**config.mk**
```make
export PLATFORM = asap7
export DESIGN_NAME = fpaddsub_norm_pipe
export DESIGN_NICKNAME = d
export VERILOG_FILES = /design/src/rtl/fpaddsub_pkg.sv /design/src/rtl/fpaddsub_lzc.sv /design/src/rtl/fpaddsub_norm_pipe.sv
export SDC_FILE = /design/constraint.sdc
export NUM_CORES = 1
export LEC_CHECK = 0
export ABC_AREA = 1
export BUFFER_PORTS_ARGS = -buffer_cell BUFx3_ASAP7_75t_R
export CORE_MARGIN = 1
export CORE_UTILIZATION = 50
export CORNER = WC
export CTS_CLUSTER_SIZE = 8
export DETAILED_ROUTE_END_ITERATION = 8
export PLACE_DENSITY = 0.73
export SYNTH_ARGS = -nofsm -noshare
export SYNTH_HDL_FRONTEND = slang
export SYNTH_SLANG_ARGS = --single-unit
```
**constraint.sdc**
```tcl
# times in ps, capacitances in fF
create_clock -name clk -period 2300 [get_ports clk]
set_input_delay 690 -clock clk [delete_from_list [all_inputs] [get_ports clk]]
set_output_delay 690 -clock clk [all_outputs]
set_load 3 [all_outputs]
```
**src/rtl/fpaddsub_pkg.sv**
```systemverilog
// Shared constants for the FP add/sub datapath: default field widths and the
// widths derived from them for the normalisation stage.
package fpaddsub_pkg;

    localparam int DEF_EXP_W    = 8;
    localparam int DEF_MAN_W    = 23;
    localparam int DEF_SUM_W    = DEF_MAN_W + 10;
    localparam int DEF_STICKY_W = DEF_SUM_W - DEF_MAN_W - 3;
    localparam int DEF_LZ_W     = $clog2(DEF_SUM_W + 1);

endpackage

```
**src/rtl/fpaddsub_lzc.sv**
```systemverilog
// Combinational leading-zero counter. Resolves one count bit per level,
// from the MSB of the count down, so depth grows with log2 of the width.
module fpaddsub_lzc #(
    parameter int WIDTH = 33,
    parameter int CNT_W = $clog2(WIDTH + 1)
) (
    input  logic [WIDTH-1:0] value,
    output logic [CNT_W-1:0] count
);

    localparam int PAD_W = 1 << CNT_W;

    // Ones padded below the value stop the search at exactly WIDTH for a zero input.
    logic [PAD_W-1:0] padded;
    logic [PAD_W-1:0] cur;

    assign padded = {value, {(PAD_W - WIDTH){1'b1}}};

    // NOTE: combinational blocks use blocking '=' so each level sees the previous one;
    // every variable gets a default first so no latch is inferred.
    always_comb begin
        cur   = padded;
        count = '0;
        for (int k = CNT_W - 1; k >= 0; k--) begin
            if ((cur >> (PAD_W - (1 << k))) == '0) begin
                count[k] = 1'b1;
                cur      = cur << (1 << k);
            end
        end
    end

endmodule

```
**src/rtl/fpaddsub_norm_pipe.sv**
```systemverilog
// Two-stage normalisation pipeline between the FP add and rounding stages:
// S1 captures the sum and its leading-zero count, S2 shifts and forms the fields.
module fpaddsub_norm_pipe
    import fpaddsub_pkg::*;
#(
    parameter int EXP_W = DEF_EXP_W,
    parameter int MAN_W = DEF_MAN_W,
    parameter int SUM_W = MAN_W + 10
) (
    input  logic             clk,
    input  logic             rst,
    input  logic             in_valid,
    output logic             in_ready,
    input  logic [SUM_W-1:0] in_sum,
    input  logic [EXP_W-1:0] in_cexp,
    input  logic             in_sign,
    output logic             out_valid,
    input  logic             out_ready,
    output logic [MAN_W-1:0] out_norm_m,
    output logic [EXP_W:0]   out_norm_e,
    output logic             out_zero,
    output logic             out_neg_e,
    output logic             out_fg,
    output logic             out_r,
    output logic             out_s,
    output logic             out_sign
);

    localparam int LZ_W = $clog2(SUM_W + 1);
    localparam logic [EXP_W:0] E_ONE = (EXP_W + 1)'(1);

    logic             s1_v;
    logic [SUM_W-1:0] s1_sum;
    logic [EXP_W-1:0] s1_cexp;
    logic             s1_sign;
    logic [LZ_W-1:0]  s1_lz;
    logic             s1_zero;
    logic             s2_v;

    logic             s1_load;
    logic             s2_load;
    logic [LZ_W-1:0]  lz;
    logic [SUM_W-1:0] sh;
    logic [EXP_W:0]   e_calc;

    assign s2_load  = !s2_v || out_ready;
    assign s1_load  = !s1_v || s2_load;
    assign in_ready = s1_load;

    fpaddsub_lzc #(
        .WIDTH (SUM_W),
        .CNT_W (LZ_W)
    ) u_lzc (
        .value (in_sum),
        .count (lz)
    );

    // NOTE: sequential state always uses non-blocking '<=' so every register
    // samples pre-edge values regardless of statement order.
    always_ff @(posedge clk) begin
        if (rst) begin
            s1_v    <= 1'b0;
            s1_sum  <= '0;
            s1_cexp <= '0;
            s1_sign <= 1'b0;
            s1_lz   <= '0;
            s1_zero <= 1'b0;
        end else if (s1_load) begin
            s1_v <= in_valid;
            if (in_valid) begin
                s1_sum  <= in_sum;
                s1_cexp <= in_cexp;
                s1_sign <= in_sign;
                s1_lz   <= lz;
                s1_zero <= (in_sum == '0);
            end
        end
    end

    // Barrel shifter: one conditional power-of-two shift per lz bit.
    always_comb begin
        sh = s1_sum;
        for (int k = 0; k < LZ_W; k++) begin
            if (s1_lz[k]) begin
                sh = sh << (1 << k);
            end
        end
    end

    assign e_calc = {1'b0, s1_cexp} + E_ONE - (EXP_W + 1)'(s1_lz);

    always_ff @(posedge clk) begin
        if (rst) begin
            s2_v       <= 1'b0;
            out_norm_m <= '0;
            out_norm_e <= '0;
            out_zero   <= 1'b0;
            out_fg     <= 1'b0;
            out_r      <= 1'b0;
            out_s      <= 1'b0;
            out_sign   <= 1'b0;
        end else if (s2_load) begin
            s2_v <= s1_v;
            if (s1_v) begin
                out_norm_m <= sh[SUM_W-2 -: MAN_W];
                out_norm_e <= s1_zero ? '0 : e_calc;
                out_zero   <= s1_zero;
                out_fg     <= sh[SUM_W-2-MAN_W];
                out_r      <= sh[SUM_W-3-MAN_W];
                out_s      <= |sh[SUM_W-4-MAN_W:0];
                out_sign   <= s1_sign;
            end
        end
    end

    assign out_valid = s2_v;
    assign out_neg_e = out_norm_e[EXP_W];

endmodule
```
==> run_results.csv, run 1 <==
group,metric,value,unit
run_status,status,"completed",
timing,setup-violations-final,0,
setup_path,critPathCaptureType,"output pin",
power_and_ir_drop,p_seq_frac,0.419,
timing,setup_ws,777.9,ps
routing,post_drt_wl_per_cell,2.005,um
setup_path,slowest_stage,"AND2x2",
hold_path,hold_depth,1,
setup_path,worstSetupPathType,"input pin to output pin",
routing,ant_nets,0,
job,maxCapViolCount,0,
synth,synth_nets,863,
final_layout,fin_util,0.5553,
synth,synth.largest_area_cell,"DFFHQNx1",
final_layout,finish.instance_area,98.78,um^2
floorplanning,die_w,15.50,um
timing,clock-skew-final,7.450,ps
power_and_ir_drop,switching_share,0.3243,
clock_network,clock_path_buffers,2,
clock_network,cts_num_sinks,87,
clock_network,cts_resized,0,
clock_network,path_clk_slew,47,ps
synth,ys_ff_latch,87,
power_and_ir_drop,combPwrFrac,0.325,
routing,wl,1.899,mm
clock_network,cts_buffers,9,
clock_network,cts_tree,"done",
floorplanning,rows,49,
setup_path,slowest_delay,43,ps
power_and_ir_drop,switchingPower,31.15,uW
floorplanning,core,177.9,um^2
routing,vias_per_cell,7.061,
placement,gp_congestion,0.5683,
floorplanning,start_util,0.5123,
placement,hpwl,1.451,mm
placement,placed_cell_area,96.34,um^2
synth,synth.distinct_cells,34,
setup_path,critPathRequiredTime,1610,ps
clock_network,h-tree-depth,3,
timing,period_needed,1522,ps
synth,ys_seq_area_frac,0.2784,
setup_path,cp_max_fo,3,
timing,post-route-period-util,0.6618,
synth,synth_area,91.14,um^2
synth,synth_cells,813,
final_layout,fillers,1031,
final_layout,nNetsFinal,894,
power_and_ir_drop,worst_ir_drop_vdd,0.0003697,V
clock_network,cts_setup_buffers,0,
global_route,groute.usage.overall,0.09660,
routing,vias,6687,
routing,firstDrtPassIters,3,
final_layout,final_common_cell,"AO21x1",
setup_path,crit_arrival,832,ps
timing,slew_violations,0,
hold_path,min_path_type,"register to register",
synth,synth_top_cell_area_share,0.2784,
power_and_ir_drop,p_clk_frac,0.257,
global_route,grt_pass1_wl,2.999,mm
final_layout,drive_gt1_frac,0.3534,
synth,ys.warnings.count,1,
routing,drt_iter0_drc,212,
global_route,grt_max_degree,39,
setup_path,cpMostUsedCell,"BUFx3",
power_and_ir_drop,p_leak,1196,nW
final_layout,final_cell_mix,"AO21x1, INVx1, BUFx3",
placement,io_buffer_count,85,
clock_network,clockRootBuffer,"BUFx4",
setup_path,crit_chain,"BUFx3 > NOR2x1 > AND2x2 > INVx1 > BUFx3",
synth,synth_area_leaders,"DFFHQNx1, AO21x1, NOR2x1",
setup_path,worst_r2r_path_depth,15,
global_route,overflow,0,
final_layout,area.growth.synth_to_final,8.382,%
timing,hold_viol,0,
timing,finalSetupTns,0,ps
timing,max_freq,657.0,MHz
floorplanning,die_h,15.50,um
placement,post-place-ws,780.8,ps
routing,drc,0,
synth,avgSynthCellArea,0.1121,um^2
clock_network,ctsHoldBuffers,0,
timing,rsz0062_at_grt,"no",
power_and_ir_drop,p_per_area,972.4,mW/mm^2
floorplanning,die-area,240.3,um^2
global_route,grt_pass1_vias,5978,
timing,tightestPinTransition,247.5,ps
setup_path,startpoint_type,"input pin",
final_layout,insertedDiodeCount,0,
floorplanning,boundaryPins,86,
power_and_ir_drop,p_int,63.71,uW
timing,maxSlewHeadroom,0.2264,
power_and_ir_drop,finalPower,96.06,uW
clock_network,clock_latency,99,ps
synthesized netlist by cell type:
library cell / n
OR4x1: 1
BUFx6f: 1
AND4x1: 2
AOI211x1: 4
DFFHQNx1: 87
NAND2x2: 8
OAI21x1: 20
BUFx8: 1
AO32x1: 25
NAND3x2: 1
FAx1: 4
OAI22x1: 3
AO31x2: 1
NAND2x1: 58
BUFx4f: 2
OR3x1: 5
AND3x1: 8
AO22x1: 2
OA211x2: 24
AOI21x1: 46
BUFx2: 69
OR2x2: 1
XNOR2x2: 3
OA21x2: 53
NAND3x1: 1
NOR2x1: 81
INVx1: 95
XOR2x2: 3
BUFx12f: 1
NOR2x2: 7
AO21x1: 116
AND4x2: 1
BUFx5: 1
AND2x2: 78
worst paths after layout:
path,endpoint,slack (ps),from
hold reg to reg,out_sign$_SDFFE_PP0P_,78,out_sign$_SDFFE_PP0P_
setup / recovery,in_ready,778,out_ready
hold / removal,out_sign$_SDFFE_PP0P_,78,out_sign$_SDFFE_PP0P_
setup reg to reg,out_norm_e[7]$_SDFFE_PP0P_,1478,s1_lz[1]$_SDFFE_PP0P_
kinds of logic after synthesis:
kind of cell             count (synthesis)  synth area share
AO/OA/AOI/OAI                          294            0.3358
AND/OR/NAND/NOR                        252            0.2553
buffers and inverters                  170            0.1110
flip-flops                              87            0.2784
XOR/XNOR                                 6           0.01056
adder cells (fa/ha/maj)                  4          0.008959
registers in the layout (all words and copies together) (netlist names):
register and flops:
s1_sum 32, out_norm_m 23, out_norm_e 9, s1_cexp 8, s1_lz 6, out_fg 1, out_r 1, out_s 1
out_sign 1, out_valid 1, out_zero 1, s1_sign 1, s1_v 1, s1_zero 1
layer usage:
| metal | track usage | vias to the layer above | wire length (um) |
|---|---|---|---|
| M1 | - | 2726 | - |
| M2 | 0.2386 | 3613 | 813 |
| M3 | 0.1834 | 298 | 909 |
| M4 | 0.02354 | 50 | 131 |
| M5 | 0.02480 | 0 | 44 |
| M6 | 0 | 0 | 0 |
| M7 | 0 | - | 0 |
per-stage QoR:
stage / hold slack, ps / std cells
finish: 78.20 / 947
global route: 84.35 / 947
CTS: 78.56 / 947
detailed placement: 78.60 / 931
global placement: 78.00 / 931
floorplan: 75.56 / 813
cell type report:
cell class	count	area [um^2]	area share
clock inverter	5	0.9623	0.009742
multi-input combinational	556	55.65	0.5634
tap	98	2.858	0.02893
inverter	95	4.243	0.04295
sequential	87	25.43	0.2574
clock buffer	11	1.473	0.01491
timing repair buffer	95	8.165	0.08266
critical path, delay by kind of cell:
kind | cells | cell delay (ps)
buf+inv | 3 | 74
simple gates | 2 | 67
power by group through the flow:
stage	clock [mW]	combinational, mW	sequential (mW)
3_3_place_gp	0	0.0310	0.0416
2_1_floorplan	0	0.0266	0.0410
3_5_place_dp	0	0.0312	0.0417
6_report	0.0246	0.0312	0.0402
4_1_cts	0.0249	0.0313	0.0402
5_1_grt	0.0261	0.0327	0.0404
No activity file was read; power rests on OpenSTA's default activity.
==> run 2: changes to the inputs <==
--- a/config.mk
+++ b/config.mk
@@ -12,7 +12,7 @@
 export CORNER = WC
 export CTS_CLUSTER_SIZE = 8
 export DETAILED_ROUTE_END_ITERATION = 8
-export PLACE_DENSITY = 0.73
+export PLACE_DENSITY = 0.75
 export SYNTH_ARGS = -nofsm -noshare
 export SYNTH_HDL_FRONTEND = slang
 export SYNTH_SLANG_ARGS = --single-unit
==> constraint.sdc (replaced) <==
# times in ps, capacitances in fF
create_clock -name clk -period 1350 [get_ports clk]
set_input_delay 405 -clock clk [delete_from_list [all_inputs] [get_ports clk]]
set_output_delay 405 -clock clk [all_outputs]
set_load 3 [all_outputs]
==> run_results.csv, run 2 (same netlist as run 1, synthesis figures left out) <==
group,metric,value,unit
clock_network,ctsHoldBuffers,0,
power_and_ir_drop,switching_share,0.3266,
setup_path,critPathCaptureType,"output pin",
power_and_ir_drop,p_per_area,1585,mW/mm^2
routing,vias,6699,
placement,io_buffer_count,85,
clock_network,clock_path_buffers,2,
floorplanning,rows,49,
timing,max_freq,1052,MHz
timing,setup-violations-final,0,
routing,wl,1.844,mm
floorplanning,die-area,240.3,um^2
floorplanning,core,177.9,um^2
clock_network,cts_setup_buffers,0,
timing,tightestPinTransition,269.1,ps
power_and_ir_drop,p_leak,1185,nW
routing,post_drt_wl_per_cell,1.947,um
job,maxCapViolCount,0,
global_route,overflow,0,
placement,placed_cell_area,96.34,um^2
timing,clock-skew-final,7.733,ps
clock_network,cts_resized,0,
final_layout,drive_gt1_frac,0.3534,
setup_path,slowest_stage,"AND2x2",
power_and_ir_drop,finalPower,155.5,uW
setup_path,cp_num_buf_inv,3,
setup_path,r2r-start,"s1_lz[1]$_SDFFE_PP0P_",
final_layout,stdcell_count,947,
clock_network,h-tree-depth,3,
timing,period_needed,951.0,ps
timing,slew_violations,0,
clock_network,clockRootBuffer,"BUFx4",
final_layout,final_cell_mix,"AO21x1, INVx1, BUFx3",
clock_network,clock_latency,98,ps
final_layout,fin_util,0.5516,
final_layout,largest_reg_flops,32,
floorplanning,boundaryPins,86,
hold_path,min_path_type,"register to register",
power_and_ir_drop,p_seq_frac,0.440,
placement,hpwl,1.430,mm
routing,wl_m2,770,um
power_and_ir_drop,worst_ir_drop_vdd,0.0006804,V
power_and_ir_drop,switchingPower,50.79,uW
floorplanning,start_util,0.5123,
final_layout,area.growth.synth_to_final,7.662,%
clock_network,cts_tree,"done",
routing,ant_nets,0,
final_layout,final_common_cell,"AO21x1",
global_route,groute.usage.overall,0.09429,
clock_network,cts_num_sinks,87,
timing,finalSetupTns,0,ps
placement,gp_congestion,0.5749,
routing,vias_per_cell,7.074,
timing,post-route-period-util,0.7044,
setup_path,cp_top_family,"buffers and inverters",
clock_network,path_clk_slew,42,ps
final_layout,reg_top3,"s1_sum x32, out_norm_m x23, out_norm_e x9",
setup_path,cp_max_fo,3,
timing,maxSlewHeadroom,0.1591,
final_layout,largest-register,"s1_sum",
setup_path,cpMostUsedCell,"BUFx3",
setup_path,crit_arrival,546,ps
placement,placedCellCount,931,
floorplanning,die_w,15.50,um
setup_path,critPathLaunch,"out_ready",
power_and_ir_drop,p_clk_frac,0.222,
timing,rsz0062_at_grt,"no",
setup_path,worstSetupPathType,"input pin to output pin",
routing,wl_m3,864,um
final_layout,nNetsFinal,894,
routing,drt_iter0_drc,171,
power_and_ir_drop,combPwrFrac,0.338,
final_layout,finish.instance_area,98.12,um^2
routing,firstDrtPassIters,4,
setup_path,crit_chain,"BUFx3 > NOR2x1 > AND2x2 > INVx1 > BUFx3",
setup_path,slowest_delay,43,ps
timing,hold_viol,0,
global_route,grt_max_degree,55,
global_route,grt_pass1_vias,6019,
power_and_ir_drop,p_int,103.5,uW
routing,routed-wl-m4,158,um
routing,drc,0,
floorplanning,die_h,15.50,um
setup_path,startpoint_type,"input pin",
run_status,status,"completed",
hold_path,hp-start,"out_sign$_SDFFE_PP0P_",
global_route,grt_pass1_wl,2.964,mm
clock_network,cts_buffers,9,
setup_path,critPathRequiredTime,945,ps
final_layout,insertedDiodeCount,0,
## run 2: path summary, 6_finish.rpt
| path | end | slack [ps] | cells after the start |
|---|---|---|---|
| setup / recovery | in_ready | 399 | 5 |
| hold / removal | out_sign$_SDFFE_PP0P_ | 78 | 1 |
| setup reg to reg | out_norm_e[7]$_SDFFE_PP0P_ | 543 | 15 |
| hold reg to reg | out_sign$_SDFFE_PP0P_ | 78 | 1 |
## run 2: metal layers
layer / up-vias / part of all wire / global-route usage
M1: 2726 / - / -
M2: 3578 / 0.42 / 0.2294
M3: 344 / 0.47 / 0.1778
M4: 51 / 0.086 / 0.02500
M5: 0 / 0.027 / 0.02750
M6: 0 / 0 / 0
M7: - / 0 / 0
## run 2: per-stage QoR
stage | setup slack [ps] | hold WS [ps]
after floorplan | 428.7 | 75.56
after global placement | 345.4 | 77.96
after detailed placement | 336.6 | 79.18
after CTS | 399.1 | 79.06
after global routing | 389.9 | 81.55
final | 399.0 | 77.96
## run 2: final cells by class
cell class                      instances  area (um^2)
Clock inverter                          3       0.5249
Timing Repair Buffer                   95        8.165
Sequential cell                        87        25.43
Fill cell                             981        79.77
Inverter                               95        4.243
Clock buffer                           13        1.254
Multi-Input combinational cell        556        55.65
Tap cell                               98        2.858
## run 2: power groups by stage
| stage | clock network, mW | logic, mW | registers (mW) |
|---|---|---|---|
| floorplan | 0 | 0.0447 | 0.0697 |
| global placement | 0 | 0.0523 | 0.0709 |
| detailed placement | 0 | 0.0524 | 0.0709 |
| CTS | 0.0348 | 0.0525 | 0.0685 |
| global route | 0.0366 | 0.0550 | 0.0687 |
| finish | 0.0346 | 0.0525 | 0.0685 |
